### config.mk
export PLATFORM = ihp-sg13g2
export DESIGN_NAME = max7219_chain_tx
export DESIGN_NICKNAME = d
export VERILOG_FILES = /design/src/rtl/max7219_chain_tx.sv
export SDC_FILE = /design/constraint.sdc
export NUM_CORES = 1
export LEC_CHECK = 0
export BUFFER_PORTS_ARGS = -buffer_cell sg13g2_buf_2
export CAP_MARGIN = 20
export CORE_ASPECT_RATIO = 0.5
export CORE_MARGIN = 20
export CORE_UTILIZATION = 42
export CTS_CLUSTER_SIZE = 7
export DETAILED_ROUTE_END_ITERATION = 7
export GPL_TIMING_DRIVEN = 0
export PLACE_DENSITY = 0.61
export SYNTH_ARGS = -nofsm -noshare
export SYNTH_HDL_FRONTEND = slang
export SYNTH_SLANG_ARGS = --single-unit
export TNS_END_PERCENT = 30
### constraint.sdc
create_clock -name clk -period 1.3 [get_ports clk]
set_input_delay 0.065 -clock clk [delete_from_list [all_inputs] [get_ports clk]]
set_output_delay 0.065 -clock clk [all_outputs]
set_load 0.05 [all_outputs]
### src/rtl/max7219_chain_tx.sv
// SPI frame transmitter for a daisy chain of MAX7219 drivers: one CS frame carries a word per device.
// Optional broadcast of the low device word to every slot when MAX7219_BCAST_EN is defined.
module max7219_chain_tx #(
  parameter int N_DEV   = 4,
  parameter int WORD_W  = 16,
  parameter int CLK_DIV = 4
) (
  input  logic                      clk,
  input  logic                      rst,
  input  logic                      start,
`ifdef MAX7219_BCAST_EN
  input  logic                      bcast,
`endif
  input  logic [N_DEV*WORD_W-1:0]   din,
  output logic                      busy,
  output logic                      finish,
  output logic                      sclk,
  output logic                      mosi,
  output logic                      cs
);

  // state   | meaning
  // S_IDLE  | waiting for start, cs high
  // S_SETUP | cs low, first bit on mosi, sclk low for CLK_DIV cycles
  // S_SHIFT | sclk high/low CLK_DIV cycles each per bit, mosi moves on the fall
  // S_HOLD  | cs low hold after the last bit
  // S_GAP   | cs high latch time, finish issued on the last cycle

  localparam int BITS  = N_DEV * WORD_W;
  localparam int DIV_W = $clog2(CLK_DIV + 1);
  localparam int BIT_W = $clog2(BITS + 1);
  localparam logic [DIV_W-1:0] DIV_LOAD = DIV_W'(CLK_DIV - 1);
  localparam logic [BIT_W-1:0] BIT_LOAD = BIT_W'(BITS - 1);

  typedef enum logic [2:0] {
    S_IDLE, S_SETUP, S_SHIFT, S_HOLD, S_GAP
  } state_t;

  state_t            state, state_nx;
  logic [DIV_W-1:0]  div_cnt, div_nx;
  logic [BIT_W-1:0]  bit_cnt, bit_nx;
  logic [BITS-1:0]   shreg, sh_nx, sh_shift, frame_data;
  logic              sclk_nx, mosi_nx, cs_nx, busy_nx, finish_nx;
  logic              div_done, last_bit;

`ifdef MAX7219_BCAST_EN
  assign frame_data = bcast ? {N_DEV{din[WORD_W-1:0]}} : din;
`else
  assign frame_data = din;
`endif

  assign div_done = (div_cnt == '0);
  assign last_bit = (bit_cnt == '0);
  assign sh_shift = shreg << 1;

  always_ff @(posedge clk) begin
    if (rst) begin
      state   <= S_IDLE;
      div_cnt <= '0;
      bit_cnt <= '0;
      shreg   <= '0;
      sclk    <= 1'b0;
      mosi    <= 1'b0;
      cs      <= 1'b1;
      busy    <= 1'b0;
      finish  <= 1'b0;
    end else begin
      state   <= state_nx;
      div_cnt <= div_nx;
      bit_cnt <= bit_nx;
      shreg   <= sh_nx;
      sclk    <= sclk_nx;
      mosi    <= mosi_nx;
      cs      <= cs_nx;
      busy    <= busy_nx;
      finish  <= finish_nx;
    end
  end

  always_comb begin
    state_nx = state;
    case (state)
      S_IDLE:  if (start) state_nx = S_SETUP;
      S_SETUP: if (div_done) state_nx = S_SHIFT;
      S_SHIFT: if (div_done && !sclk && last_bit) state_nx = S_HOLD;
      S_HOLD:  if (div_done) state_nx = S_GAP;
      S_GAP:   if (div_done) state_nx = S_IDLE;
      default: state_nx = S_IDLE;
    endcase
  end

  always_comb begin
    div_nx    = div_cnt;
    bit_nx    = bit_cnt;
    sh_nx     = shreg;
    sclk_nx   = sclk;
    mosi_nx   = mosi;
    cs_nx     = cs;
    busy_nx   = busy;
    finish_nx = 1'b0;
    case (state)
      S_IDLE: begin
        if (start) begin
          sh_nx   = frame_data;
          mosi_nx = frame_data[BITS-1];
          div_nx  = DIV_LOAD;
          bit_nx  = BIT_LOAD;
          sclk_nx = 1'b0;
          cs_nx   = 1'b0;
          busy_nx = 1'b1;
        end
      end
      S_SETUP: begin
        if (div_done) begin
          div_nx  = DIV_LOAD;
          sclk_nx = 1'b1;
        end else begin
          div_nx = div_cnt - 1'b1;
        end
      end
      S_SHIFT: begin
        if (!div_done) begin
          div_nx = div_cnt - 1'b1;
        end else begin
          div_nx = DIV_LOAD;
          if (sclk) begin
            sclk_nx = 1'b0;
            // last bit stays on mosi through HOLD
            if (!last_bit) begin
              sh_nx   = sh_shift;
              mosi_nx = sh_shift[BITS-1];
            end
          end else if (!last_bit) begin
            sclk_nx = 1'b1;
            bit_nx  = bit_cnt - 1'b1;
          end
        end
      end
      S_HOLD: begin
        if (div_done) begin
          div_nx = DIV_LOAD;
          cs_nx  = 1'b1;
        end else begin
          div_nx = div_cnt - 1'b1;
        end
      end
      S_GAP: begin
        if (div_done) begin
          busy_nx   = 1'b0;
          finish_nx = 1'b1;
        end else begin
          div_nx = div_cnt - 1'b1;
        end
      end
      default: begin
        sclk_nx = 1'b0;
        cs_nx   = 1'b1;
        busy_nx = 1'b0;
      end
    endcase
  end

endmodule

### ihp-sg13g2_excerpts/config.mk
# Excerpt of ihp-sg13g2/config.mk
# A value set with ?= is a default, which the design's own settings replace.
export DONT_USE_CELLS += \
sg13g2_lgcp_1 \
sg13g2_sighold \
sg13g2_slgcp_1 \
sg13g2_dfrbp_2
export CORE_MARGIN ?= 17.5
export PLACE_DENSITY ?= 0.65
export MIN_ROUTING_LAYER    ?= Metal2
export MAX_ROUTING_LAYER    ?= Metal5
### ihp-sg13g2_excerpts/tech.lef
# Excerpt of ihp-sg13g2/lef/sg13g2_tech.lef
LAYER Metal2
  TYPE ROUTING ;
  DIRECTION VERTICAL ;
  PITCH 0.48 ;
  WIDTH 0.20 ;
END Metal2
LAYER Metal3
  TYPE ROUTING ;
  DIRECTION HORIZONTAL ;
  PITCH 0.42 ;
  WIDTH 0.20 ;
END Metal3
LAYER Metal4
  TYPE ROUTING ;
  DIRECTION VERTICAL ;
  PITCH 0.48 ;
  WIDTH 0.20 ;
END Metal4
LAYER Metal5
  TYPE ROUTING ;
  DIRECTION HORIZONTAL ;
  PITCH 0.42 ;
  WIDTH 0.20 ;
END Metal5
# Excerpt of ihp-sg13g2/lef/sg13g2_stdcell.lef
SITE CoreSite
  CLASS CORE ;
  SIZE 0.48 BY 3.78 ;
END CoreSite
### ihp-sg13g2_excerpts/setRC.tcl
# Excerpt of ihp-sg13g2/setRC.tcl
# Resistance in kohm and capacitance in pF, per um of wire. Final timing uses extracted values instead.
set_layer_rc -layer Metal2 -resistance 2.53519E-03 -capacitance 1.69121E-04
set_layer_rc -layer Metal3 -resistance 1.54329E-03 -capacitance 1.82832E-04
set_layer_rc -layer Metal4 -resistance 6.31424E-04 -capacitance 1.66454E-04
set_layer_rc -layer Metal5 -resistance 6.84051E-04 -capacitance 8.57431E-05
set_wire_rc -signal -resistance 2.07259E-03 -capacitance 1.73072E-04
set_wire_rc -clock -resistance 2.48603E-03 -capacitance 1.44812E-04
### ihp-sg13g2_excerpts/cells.lib
/* Excerpt of the cell library that the flow read, with its values unchanged. Cells: for some kinds
   of gate, the type with the most instances after synthesis (run 1). It also covers part of the
   worst setup path after synthesis (run 1). Some of that path's arcs have their delay table, with
   only the index points near the path's slews and loads. Of an arc's conditions, only those that
   set its delay on the path are kept. Further tables are examples, with their first few index
   points only. Other cells, attributes and tables are omitted. */
/* ihp-sg13g2/lib/sg13g2_stdcell_typ_1p20V_25C.lib */
library (sg13g2_stdcell_typ_1p20V_25C) {
  delay_model : table_lookup;
  capacitive_load_unit (1,pf);
  leakage_power_unit : "1pW";
  time_unit : "1ns";
  voltage_unit : "1V";
  nom_temperature : 25;
  nom_voltage : 1.2;
  operating_conditions (sg13g2_stdcell_typ_1p20V_25C) {
    process : 1;
    temperature : 25;
    voltage : 1.2;
  }
  power_lut_template (POWER_7x7ds1) {
    variable_1 : input_transition_time;
    variable_2 : total_output_net_capacitance;
  }
  lu_table_template (TIMING_DELAY_7x7ds1) {
    variable_1 : input_net_transition;
    variable_2 : total_output_net_capacitance;
  }
  power_lut_template (passive_POWER_7x1ds1) {
    variable_1 : input_transition_time;
  }
  cell (sg13g2_a21o_2) {
    area : 14.5152;
    pin (X) {
      direction : "output";
      function : "((A1*A2)+B1)";
      max_capacitance : 0.6;
      timing () {
        related_pin : "A1";
        timing_sense : positive_unate;
        timing_type : combinational;
        when : "!B1";
        cell_fall (TIMING_DELAY_7x7ds1) {
          index_1 ("0.0186, 0.0966");
          index_2 ("0.001, 0.0468");
          values ( \
            "0.116168, 0.192407", \
            "0.146876, 0.22352" \
          );
        }
      }
    }
    pin (A1) {
      direction : "input";
      capacitance : 0.00289873;
    }
    pin (A2) {
      direction : "input";
      capacitance : 0.00289238;
    }
    pin (B1) {
      direction : "input";
      capacitance : 0.00274853;
    }
  }
  cell (sg13g2_a21oi_1) {
    area : 9.072;
    cell_leakage_power : 114.477;
    pin (Y) {
      direction : "output";
      function : "!((A1*A2)+B1)";
      max_capacitance : 0.3;
    }
    pin (A1) {
      direction : "input";
      capacitance : 0.00301392;
    }
    pin (A2) {
      direction : "input";
      capacitance : 0.00304949;
    }
    pin (B1) {
      direction : "input";
      capacitance : 0.00287829;
    }
  }
  cell (sg13g2_buf_16) {
    area : 45.36;
    cell_leakage_power : 1385.39;
    pin (X) {
      direction : "output";
      function : "A";
      max_capacitance : 4.8;
    }
    pin (A) {
      direction : "input";
      capacitance : 0.0170499;
    }
  }
  cell (sg13g2_buf_8) {
    area : 23.5872;
    pin (X) {
      direction : "output";
      function : "A";
      max_capacitance : 2.4;
      timing () {
        related_pin : "A";
        timing_sense : positive_unate;
        timing_type : combinational;
        cell_fall (TIMING_DELAY_7x7ds1) {
          index_1 ("0.0186, 0.0966, 0.174");
          index_2 ("0.001, 0.1872, 0.312");
          values ( \
            "0.0630408, 0.128584, 0.164302", \
            "0.100198, 0.166951, 0.202729", \
            "0.124937, 0.193854, 0.229647" \
          );
        }
      }
    }
    pin (A) {
      direction : "input";
      capacitance : 0.00856578;
    }
  }
  cell (sg13g2_dfrbpq_1) {
    area : 48.9888;
    cell_leakage_power : 510.516;
    pin (Q) {
      direction : "output";
      function : "IQ";
      max_capacitance : 0.3;
      timing () {
        related_pin : "CLK";
        timing_sense : non_unate;
        timing_type : rising_edge;
        cell_fall (TIMING_DELAY_7x7ds1) {
          index_1 ("0.0186, 0.0966, 0.174");
          index_2 ("0.001, 0.0234");
          values ( \
            "0.154285, 0.209118", \
            "0.191894, 0.246853", \
            "0.217177, 0.272107" \
          );
        }
      }
    }
    pin (CLK) {
      direction : "input";
      capacitance : 0.00276968;
      internal_power () {
        rise_power (passive_POWER_7x1ds1) {
          index_1 ("0.0186, 0.0966, 0.174");
          values ( \
            "0.0110468, 0.0106605, 0.0106869" \
          );
        }
      }
    }
    pin (D) {
      direction : "input";
      capacitance : 0.00141962;
    }
    pin (RESET_B) {
      direction : "input";
      capacitance : 0.00508666;
    }
    ff (IQ,IQN) {
      clear : "RESET_B'";
      clocked_on : "CLK";
      next_state : "D";
    }
  }
  cell (sg13g2_mux2_1) {
    area : 18.144;
    cell_leakage_power : 246.339;
    pin (X) {
      direction : "output";
      function : "(!S*A0)+(S*A1)";
      max_capacitance : 0.3;
      internal_power () {
        related_pin : "S";
        rise_power (POWER_7x7ds1) {
          index_1 ("0.0186, 0.0966");
          index_2 ("0.001, 0.0234, 0.039");
          values ( \
            "0.00907677, 0.00945737, 0.00948487", \
            "0.00898543, 0.00934673, 0.00940513" \
          );
        }
      }
    }
    pin (A0) {
      direction : "input";
      capacitance : 0.00278055;
    }
    pin (A1) {
      direction : "input";
      capacitance : 0.00288461;
    }
    pin (S) {
      direction : "input";
      capacitance : 0.00505031;
    }
  }
  cell (sg13g2_nor2_1) {
    area : 7.2576;
    cell_leakage_power : 82.9235;
    pin (Y) {
      direction : "output";
      function : "!(A+B)";
      max_capacitance : 0.3;
    }
    pin (A) {
      direction : "input";
      capacitance : 0.00304068;
    }
    pin (B) {
      direction : "input";
      capacitance : 0.00291906;
    }
  }
  cell (sg13g2_nor2_2) {
    area : 10.8864;
    pin (Y) {
      direction : "output";
      function : "!(A+B)";
      max_capacitance : 0.3;
      timing () {
        related_pin : "B";
        timing_sense : negative_unate;
        timing_type : combinational;
        cell_rise (TIMING_DELAY_7x7ds1) {
          index_1 ("0.0186, 0.0966");
          index_2 ("0.001, 0.0234");
          values ( \
            "0.0310609, 0.0993172", \
            "0.0515849, 0.133242" \
          );
        }
      }
    }
    pin (A) {
      direction : "input";
      capacitance : 0.00580332;
    }
    pin (B) {
      direction : "input";
      capacitance : 0.00560432;
    }
  }
  cell (sg13g2_or4_1) {
    area : 14.5152;
    pin (X) {
      direction : "output";
      function : "(A+B+C+D)";
      max_capacitance : 0.3;
      timing () {
        related_pin : "D";
        timing_sense : positive_unate;
        timing_type : combinational;
        cell_fall (TIMING_DELAY_7x7ds1) {
          index_1 ("0.0186, 0.0966, 0.174");
          index_2 ("0.001, 0.0234");
          values ( \
            "0.140717, 0.227439", \
            "0.166576, 0.253652", \
            "0.190548, 0.278023" \
          );
        }
      }
    }
    pin (A) {
      direction : "input";
      capacitance : 0.00258785;
    }
    pin (B) {
      direction : "input";
      capacitance : 0.00249715;
    }
    pin (C) {
      direction : "input";
      capacitance : 0.00246439;
    }
    pin (D) {
      direction : "input";
      capacitance : 0.00238229;
    }
  }
}
# --- The excerpt's cells in the synthesized netlist (run 1) ---
synth_cells_by_type:
  columns: ["cell", "n", "total_area_um2"]
  rows:
  - ["dfrbpq_1", 81, 3968.1]
  - ["nor2_1", 78, 566.1]
  - ["nor2_2", 64, 696.7]
  - ["mux2_1", 63, 1143.1]
  - ["a21oi_1", 14, 127.0]
  - ["buf_16", 13, 589.7]
  - ["buf_8", 5, 117.9]
  - ["or4_1", 3, 43.5]
  - ["a21o_2", 1, 14.5]
  - ["other types (30)", 156, 1928.7]
  - ["all cells", 478, 9195.3]

# --- Cell delays on the worst setup path before layout (run 1) ---
# OpenSTA, ideal clock, no wires.
synth_path_start:
  kind: "register to register"
  launch_clk_at_ns: 0.0000
synth_path_arcs:
  columns: ["cell", "pins", "edges", "input_slew_ns", "fanout", "output_load_pF", "cell_delay_ns"]
  rows:
  - ["dfrbpq_1", "CLK -> Q", "rise -> fall", 0.0000, 1, 0.0084, 0.1635]
  - ["buf_8", "A -> X", "fall -> fall", 0.0358, 7, 0.0204, 0.0781]
  - ["or4_1", "B -> X", "fall -> fall", 0.0238, 1, 0.0036, 0.1930]
  - ["buf_4", "A -> X", "fall -> fall", 0.0438, 5, 0.0129, 0.0829]
  - ["or4_1", "D -> X", "fall -> fall", 0.0259, 3, 0.0117, 0.1846]
  - ["a21o_2", "A1 -> X", "fall -> fall", 0.0699, 1, 0.0168, 0.1627]
  - ["buf_16", "A -> X", "fall -> fall", 0.0513, 9, 0.1091, 0.0980]
  - ["buf_16", "A -> X", "fall -> fall", 0.0370, 10, 0.0546, 0.0814]
  - ["nor2_2", "B -> Y", "fall -> rise", 0.0267, 1, 0.0058, 0.0480]
  - ["nor3_2", "B -> Y", "rise -> fall", 0.0588, 1, 0.0014, 0.0405]
synth_capture:
  arrival_ns: 1.1326
  required_ns: 1.1693
  slack_ns: 0.0367

==> results of run 1 <==
## placed cells by master, fill, tap and decap left out, drive strengths merged
| cell type | netlist | routed |
|---|---|---|
| a21oi | 16 | 16 |
| a221oi | 3 | 3 |
| dfrbpq | 81 | 81 |
| nor3 | 71 | 71 |
| inv | 7 | 22 |
| nor2 | 142 | 142 |
| xor2 | 1 | 1 |
| dlygate4sd3 | 0 | 2 |
| a22oi | 1 | 1 |
| or4 | 3 | 3 |
| or3 | 2 | 2 |
| nand3 | 4 | 4 |
| a21o | 3 | 3 |
| and4 | 1 | 1 |
| or2 | 2 | 2 |
| mux2 | 63 | 63 |
| and2 | 3 | 3 |
| nor4 | 4 | 4 |
| nand3b | 2 | 2 |
| o21ai | 6 | 6 |
| nor2b | 5 | 5 |
| xnor2 | 1 | 1 |
| and3 | 2 | 2 |
| tiehi | 1 | 81 |
| nand4 | 1 | 1 |
| nand2 | 8 | 8 |
| nand2b | 5 | 5 |
| buf | 40 | 182 |
## cell type report
| class | count | area, um2 | share of cell area (%) |
|---|---|---|---|
| clock buffer | 17 | 749.3 | 6.057 |
| multi-input combinational | 349 | 4333 | 35.02 |
| buffer | 37 | 867.3 | 7.010 |
| inverter | 7 | 39.92 | 0.3226 |
| timing repair buffer | 130 | 1736 | 14.03 |
| tie | 81 | 587.9 | 4.751 |
| sequential | 81 | 3977 | 32.15 |
| clock inverter | 15 | 81.65 | 0.6599 |
## power by group through the flow
stage	registers (mW)	logic, mW	clock network (mW)
4_1_cts	4.22	2.89	2.83
3_3_place_gp	4.22	2.31	0
3_5_place_dp	4.24	2.45	0
5_1_grt	4.25	3.19	2.93
6_report	4.21	2.98	2.77
2_1_floorplan	4.23	1.92	0
## per-layer routing
metal	part of all wire (%)	vias to the layer above	global-route usage [%]
Metal1	-	2064	-
Metal2	56	1610	15.52
Metal3	43	24	10.26
Metal4	0.68	0	0
Metal5	0	-	0
## through the flow
stage          TNS, ns  setup slack (ns)  power [mW]  utilization (%)  hold slack (ns)
2_1_floorplan        0           0.03671       6.154                -           0.1864
4_1_cts         -6.681           -0.1313       9.942            59.31          0.03056
3_3_place_gp    -1.885          -0.04066       6.538            50.69           0.2830
5_1_grt         -3.095          -0.07791       10.37            60.29          0.04109
6_report             0          0.006595       9.966            60.29          0.05916
3_5_place_dp    -45.39           -0.7808       6.688            51.82           0.2818
## flip-flops by register name, indices dropped and copies added, names as in the netlist
signal and flops:
mosi 1, shreg 63, busy 1, cs 1, state 3, finish 1
div_cnt 3, bit_cnt 7, sclk 1
## how the worst max path moves through the flow
stage / startpoint / end / slack (ns) / cells past startpoint
6_report: bit_cnt[1]$_SDFFE_PP0P_ / shreg[2]$_SDFFE_PP0P_ / 0.007 / 8
5_1_grt: div_cnt[0]$_SDFFE_PP0P_ / bit_cnt[4]$_SDFFE_PP0P_ / -0.08 / 8
4_1_cts: bit_cnt[3]$_SDFFE_PP0P_ / shreg[2]$_SDFFE_PP0P_ / -0.13 / 9
3_5_place_dp: state[1]$_SDFFE_PP0P_ / shreg[2]$_SDFFE_PP0P_ / -0.78 / 11
3_3_place_gp: bit_cnt[0]$_SDFFE_PP0P_ / shreg[46]$_SDFFE_PP0P_ / -0.04 / 9
2_1_floorplan: bit_cnt[0]$_SDFFE_PP0P_ / mosi$_SDFFE_PP0P_ / 0.04 / 9
## worst max-delay path: cells and delay by family, from the launching register on
family,cells,cell delay (ns)
compound gates,1,0.18
buf+inv,3,0.26
flops,1,0.19
simple gates,4,0.53
## timing repair
item | CTS | global route
resized for setup | 84 | 32
gates cloned | 0 | 0
hold endpoints to repair | 2 | 0
pin swaps | 11 | 14
setup endpoints to repair | 65 | 71
setup buffers | 15 | 13
hold buffers | 2 | 0
## cell families (layout without fill, tap and decap cells)
| group | Yosys count | count (layout) | share of synthesized area [%] |
|---|---|---|---|
| multiplexers | 63 | 63 | 12.43 |
| other | 1 | 81 | 0.07893 |
| buffers and inverters | 47 | 206 | 10.58 |
| AO/OA/AOI/OAI | 29 | 29 | 3.315 |
| flip-flops | 81 | 81 | 43.15 |
| XOR/XNOR | 2 | 2 | 0.3157 |
| AND/OR/NAND/NOR | 255 | 255 | 30.13 |
==> results.tsv, run 1 <==
stage	metric	value	unit
timing	RSZ-0062 raised after global routing	yes	
yosys	post-synth top area cell	dfrbpq_1	
timing	Worst-Margin Slew	0.2731	ns
power	Pwr per Cell Area	805.5	nW/um2
global_route	vias in the first global route	4037	
routing	Metal3 wire len	7233	um
die	Core Area	20520	um2
finish	count of filler cells inserted in the layout	1058	
place	Placer Congestion	0.4933	
yosys	top cells by count, synth	dfrbpq_1, nor2_1, nor2_2, mux2_1, nor3_2	
timing	Hold Fails Final Rpt	0	
yosys	Most used DFF post-synth	dfrbpq_1	
status	outcome	finished with violations	
power	Logic pwr share	29.9	%
die	I/O pin total	72	
job	max_cap viols	0	
yosys	most common cell in the netlist	dfrbpq_1	
routing	# DRC	0	
global_route	largest net degree at the start of global routing	17	
setup_path	worst reg2reg path endpoint	shreg[2]$_SDFFE_PP0P_	
yosys	top cells by area, synth	dfrbpq_1, mux2_1, nor3_2	
cts	later-pin clock latency in the skew report	0.30	ns
global_route	first-pass GRT wire length	26090	um
place	HPWL Detailed	12290	um
worst_hold_path	hold wc startpoint	din[6]	
setup_path	CP arrival	1.46	ns
setup_path	Critical Path RT	1.47	ns
status	violated checks	max-fanout violations	
yosys	number of library cell types mapped by synthesis	39	
cts	H-tree depth	4	
setup_path	CP Capture Type	register	
worst_hold_path	cell count of the worst hold path	4	
global_route	gr usage total	6.308	%
place	port bufs	69	
place	Post-DP Area	10630	um2
routing	DRT iter0 DRCs	153	
setup_path	Worst path max stage delay	0.22	ns
setup_path	RR Startpoint	bit_cnt[1]$_SDFFE_PP0P_	
routing	Routed WL	16790	um
die	die area	36050	um2
routing	DR vias	3698	
finish	Nets	771	
power	sw power	2.330	mW
power	Peak VDD IR	17.06	mV
cts	CTS buffer count	17	
setup_path	Setup CP Type	register to register	
power	share of power burned in registers	42.3	%
timing	crit share post-route	99.49	%
timing	Max-Slew Margin vs Limit	89.11	%
power	Clock Power Share	27.8	%
finish	share of layout cells above drive strength 1	42.12	%
finish	Non-Filler Instances	717	
die	Well-Tap Cells	0	
timing	Max Fclk	773.2	MHz
setup_path	r2r setup slk	0.007	ns
cts	CTS tree	done	
setup_path	CP max FO	8	
global_route	initial antenna violation count	0	
cts	clock root cell	buf_8	
finish	P&R area growth vs syn	34.55	%
yosys	Yosys reg bits	81	
yosys	Mapped Cells	478	
routing	DRT Pass-1 Iters	4	
die	die height	144.6	um
timing	Period minus WS final	1.293	ns
die	FP Rows	26	
routing	wire length on Metal2	9443	um
yosys	Mean Syn Cell Area	19.24	um2
power	switching share of power	23.38	%
routing	Routed WL per cell	23.42	um
place	dpl cells	659	
setup_path	slowest stage cell, crit path	or4_1	
finish	ant diodes	0	
yosys	cell area after synthesis	9195	um2
routing	vias per inst	5.158	
power	Int Pwr	7.636	mW
power	LEAKAGE	614.9	nW
worst_hold_path	Hold WC Path Type	primary input to register	
worst_hold_path	WHS Endpoint	shreg[6]$_SDFFE_PP0P_	
setup_path	CP Cell Sequence	or4_1, or4_1, a21o_2, buf_16, buf_16, buf_16, nor2_2, nor3_2	
cts	CTS max path bufs	2	
timing	Setup Skew	0.004908	ns
setup_path	crit start category	register	
timing	max-fanout violation count	1	
cts	Clock Sinks	81	
routing	Antenna Violating Nets Remaining	0	
routing	routed wire length on Metal4	114	um
finish	Finished Cell Area	12370	um2
die	initial core utilization	44.81	%
die	die width	249.3	um
cts	clock-pin slew on the worst setup and hold paths	0.03	ns
timing	Slew Viols, Final	0	
yosys	post-synthesis sequential area ratio	43.15	%
setup_path	most used cell, CP	buf_16	
yosys	number of synthesis warnings	1	
setup_path	R2R cell count	8	
yosys	Synth top area share	43.15	%
timing	# setup viols final	0	
global_route	global route overflow	0	
Note: power is estimated with default switching activity, not from simulation.
==> inputs of run 2 (changes only) <==
--- a/config.mk
+++ b/config.mk
@@ -9,11 +9,11 @@
 export CAP_MARGIN = 20
 export CORE_ASPECT_RATIO = 0.5
 export CORE_MARGIN = 20
-export CORE_UTILIZATION = 42
+export CORE_UTILIZATION = 40
 export CTS_CLUSTER_SIZE = 7
 export DETAILED_ROUTE_END_ITERATION = 7
 export GPL_TIMING_DRIVEN = 0
-export PLACE_DENSITY = 0.61
+export PLACE_DENSITY = 0.59
 export SYNTH_ARGS = -nofsm -noshare
 export SYNTH_HDL_FRONTEND = slang
 export SYNTH_SLANG_ARGS = --single-unit
==> results.tsv, run 2 (same netlist as run 1, synthesis figures left out) <==
stage	metric	value	unit	change
status	outcome	finished with violations		
status	violated checks	max-fanout violations, negative setup slack		
place	Post-DP Area	10630	um2	unchanged
worst_hold_path	WHS Endpoint	state[0]$_SDFFE_PP0P_		
setup_path	most used cell, CP	buf_16		
setup_path	CP Capture Type	register		
power	Pwr per Cell Area	809.9	nW/um2	+0.55%
cts	CTS max path bufs	2		unchanged
routing	# DRC	0		unchanged
cts	clock-pin slew on the worst setup and hold paths	0.03	ns	about the same
timing	Worst-Margin Slew	0.2567	ns	-0.01639 ns
finish	register area	3975	um2	about the same
setup_path	worst reg2reg path endpoint	shreg[62]$_SDFFE_PP0P_		
place	port bufs	69		unchanged
timing	crit share post-route	103.1	%	+3.6 points
timing	slack of the critical path	-0.03990	ns	-0.04649 ns
job	max_cap viols	0		unchanged
worst_hold_path	Hold WC Path Type	primary input to register		
global_route	first-pass GRT wire length	26040	um	-0.19%
finish	share of layout cells above drive strength 1	41.11	%	-1.0 points
finish	Top Registers	shreg (63), bit_cnt (7)		
place	Placer Congestion	0.4789		-2.9%
routing	DR vias	3656		-1.1%
setup_path	R2R cell count	9		+1
timing	RSZ-0062 raised after global routing	yes		
worst_hold_path	cell count of the worst hold path	3		-1
setup_path	CP Cell Sequence	buf_8, or2_2, nor4_2, a21o_2, buf_16, buf_16, buf_16, nor2_2, nor3_2		
routing	DRT iter0 DRCs	110		-28%
finish	Finished Cell Area	12230	um2	-1.1%
timing	Setup Skew	0.004535	ns	-0.0003728 ns
power	Peak VDD IR	8.565	mV	-50%
finish	Largest register FFs	63		unchanged
die	FP Rows	27		+3.8%
setup_path	RR Startpoint	div_cnt[0]$_SDFFE_PP0P_		
setup_path	Critical Path RT	1.45	ns	-0.02 ns
finish	Reg with most FFs	shreg		
routing	DRT Pass-1 Iters	4		unchanged
timing	Hold Fails Final Rpt	0		unchanged
finish	P&R area growth vs syn	33.01	%	
timing	# setup viols final	19		+19
timing	Slew Viols, Final	0		unchanged
routing	Routed WL per cell	23.51	um	+0.38%
finish	count of filler cells inserted in the layout	1197		+13%
cts	CTS tree	done		
global_route	gr usage total	6.029	%	-0.28 points
finish	most common cell after layout, fill and taps aside	tiehi		
global_route	initial antenna violation count	0		unchanged
cts	CTS buffer count	17		unchanged
die	Core Area	21850	um2	+6.5%
finish	ant diodes	0		unchanged
worst_hold_path	hold wc startpoint	start		
setup_path	r2r setup slk	-0.04	ns	-0.05 ns
place	HPWL Detailed	12180	um	-0.89%
setup_path	crit start category	register		
routing	vias per inst	5.201		+0.83%
die	die width	254.4	um	+2.1%
setup_path	slowest stage cell, crit path	nor4_2		
routing	Routed WL	16530	um	-1.6%
cts	clock root cell	buf_8		
timing	Max-Slew Margin vs Limit	89.76	%	+0.65 points
routing	Antenna Violating Nets Remaining	0		unchanged
cts	Clock Sinks	81		unchanged
finish	multi-input logic area	4304	um2	-0.67%
finish	Nets	757		-1.8%
die	I/O pin total	72		unchanged
setup_path	Worst path max stage delay	0.20	ns	-0.02 ns
global_route	largest net degree at the start of global routing	17		unchanged
setup_path	CP arrival	1.49	ns	+0.03 ns
power	LEAKAGE	700.8	nW	+14%
setup_path	CP max FO	8		unchanged
timing	Max Fclk	746.3	MHz	-3.5%
power	Power, Total	9.906	mW	-0.60%
finish	most frequent cells in the layout	tiehi, buf_2, dfrbpq_1, nor2_2, nor2_1		
die	die height	147.2	um	+1.8%
timing	max-fanout violation count	1		unchanged
die	Well-Tap Cells	0		unchanged
global_route	vias in the first global route	4007		-0.74%
timing	Period minus WS final	1.340	ns	+0.04649 ns
die	initial core utilization	42.09	%	-2.7 points
die	die area	37450	um2	+3.9%
cts	H-tree depth	4		unchanged
setup_path	Setup CP Type	register to register		
cts	later-pin clock latency in the skew report	0.29	ns	about the same
global_route	global route overflow	0		unchanged
[run 2: changes by cell type in the layout (fill, tap and decap cells not counted), sizes merged]
cell / previous run / this run
buf: 182 / 169
dlygate4sd3: 2 / 1
[run 2: worst max-delay path by stage]
stage	cells after the start	slack (ns)	end	startpoint
floorplan	9	0.04	mosi$_SDFFE_PP0P_	bit_cnt[0]$_SDFFE_PP0P_
global placement	9	-0.04	shreg[47]$_SDFFE_PP0P_	bit_cnt[0]$_SDFFE_PP0P_
detailed placement	11	-0.81	shreg[62]$_SDFFE_PP0P_	state[1]$_SDFFE_PP0P_
CTS	10	-0.14	shreg[62]$_SDFFE_PP0P_	bit_cnt[3]$_SDFFE_PP0P_
global route	8	-0.12	mosi$_SDFFE_PP0P_	bit_cnt[2]$_SDFFE_PP0P_
finish	9	-0.04	shreg[62]$_SDFFE_PP0P_	div_cnt[0]$_SDFFE_PP0P_
[run 2: metrics by stage]
step | setup slack, ns | instances | setup TNS (ns) | hold slack [ns] | utilization, %
detailed placement | -0.8057 | 659 | -46.18 | 0.2897 | 48.67
global route | -0.1249 | 703 | -5.393 | 0.01607 | 55.98
finish | -0.03990 | 703 | -0.1460 | 0.02596 | 55.98
global placement | -0.04108 | 627 | -1.956 | 0.2843 | 47.61
CTS | -0.1398 | 701 | -6.192 | 0.003827 | 55.31
floorplan | 0.03671 | 558 | 0 | 0.1864 | -
[run 2: cell type report]
| cell class | count | area share (%) |
|---|---|---|
| clock inverter | 15 | 0.6676 |
| buffer | 37 | 6.943 |
| multi-input combinational | 349 | 35.19 |
| timing repair buffer | 116 | 13.44 |
| clock buffer | 17 | 6.127 |
| sequential | 81 | 32.50 |
| tie | 81 | 4.806 |
| inverter | 7 | 0.3264 |
[run 2: routing by layer]
layer | global-route usage [%] | wire length [um] | vias to the layer above
Metal1 | - | - | 2044
Metal2 | 15.30 | 9336 | 1573
Metal3 | 9.503 | 6964 | 39
Metal4 | 0 | 224 | 0
Metal5 | 0 | 0 | -
[run 2: what timing repair did]
action	4_1_cts	5_1_grt
hold endpoints to repair	1	0
pin swaps	12	21
setup buffers	11	3
cloned	0	0
gates resized for setup	82	20
hold buffers	1	0
setup endpoints to repair	65	71
[run 2: worst max-delay path, delay by kind of cell, from the launching register on]
family | cells | cell delay, ns
buffers and inverters | 4 | 0.34
AND/OR/NAND/NOR | 4 | 0.49
AO/OA/AOI/OAI | 1 | 0.20
flip-flops | 1 | 0.18
[run 2: power by group]
part	internal, mW	switching, mW
logic	1.71	1.21
registers	4.01	0.198
clock network	1.87	0.892
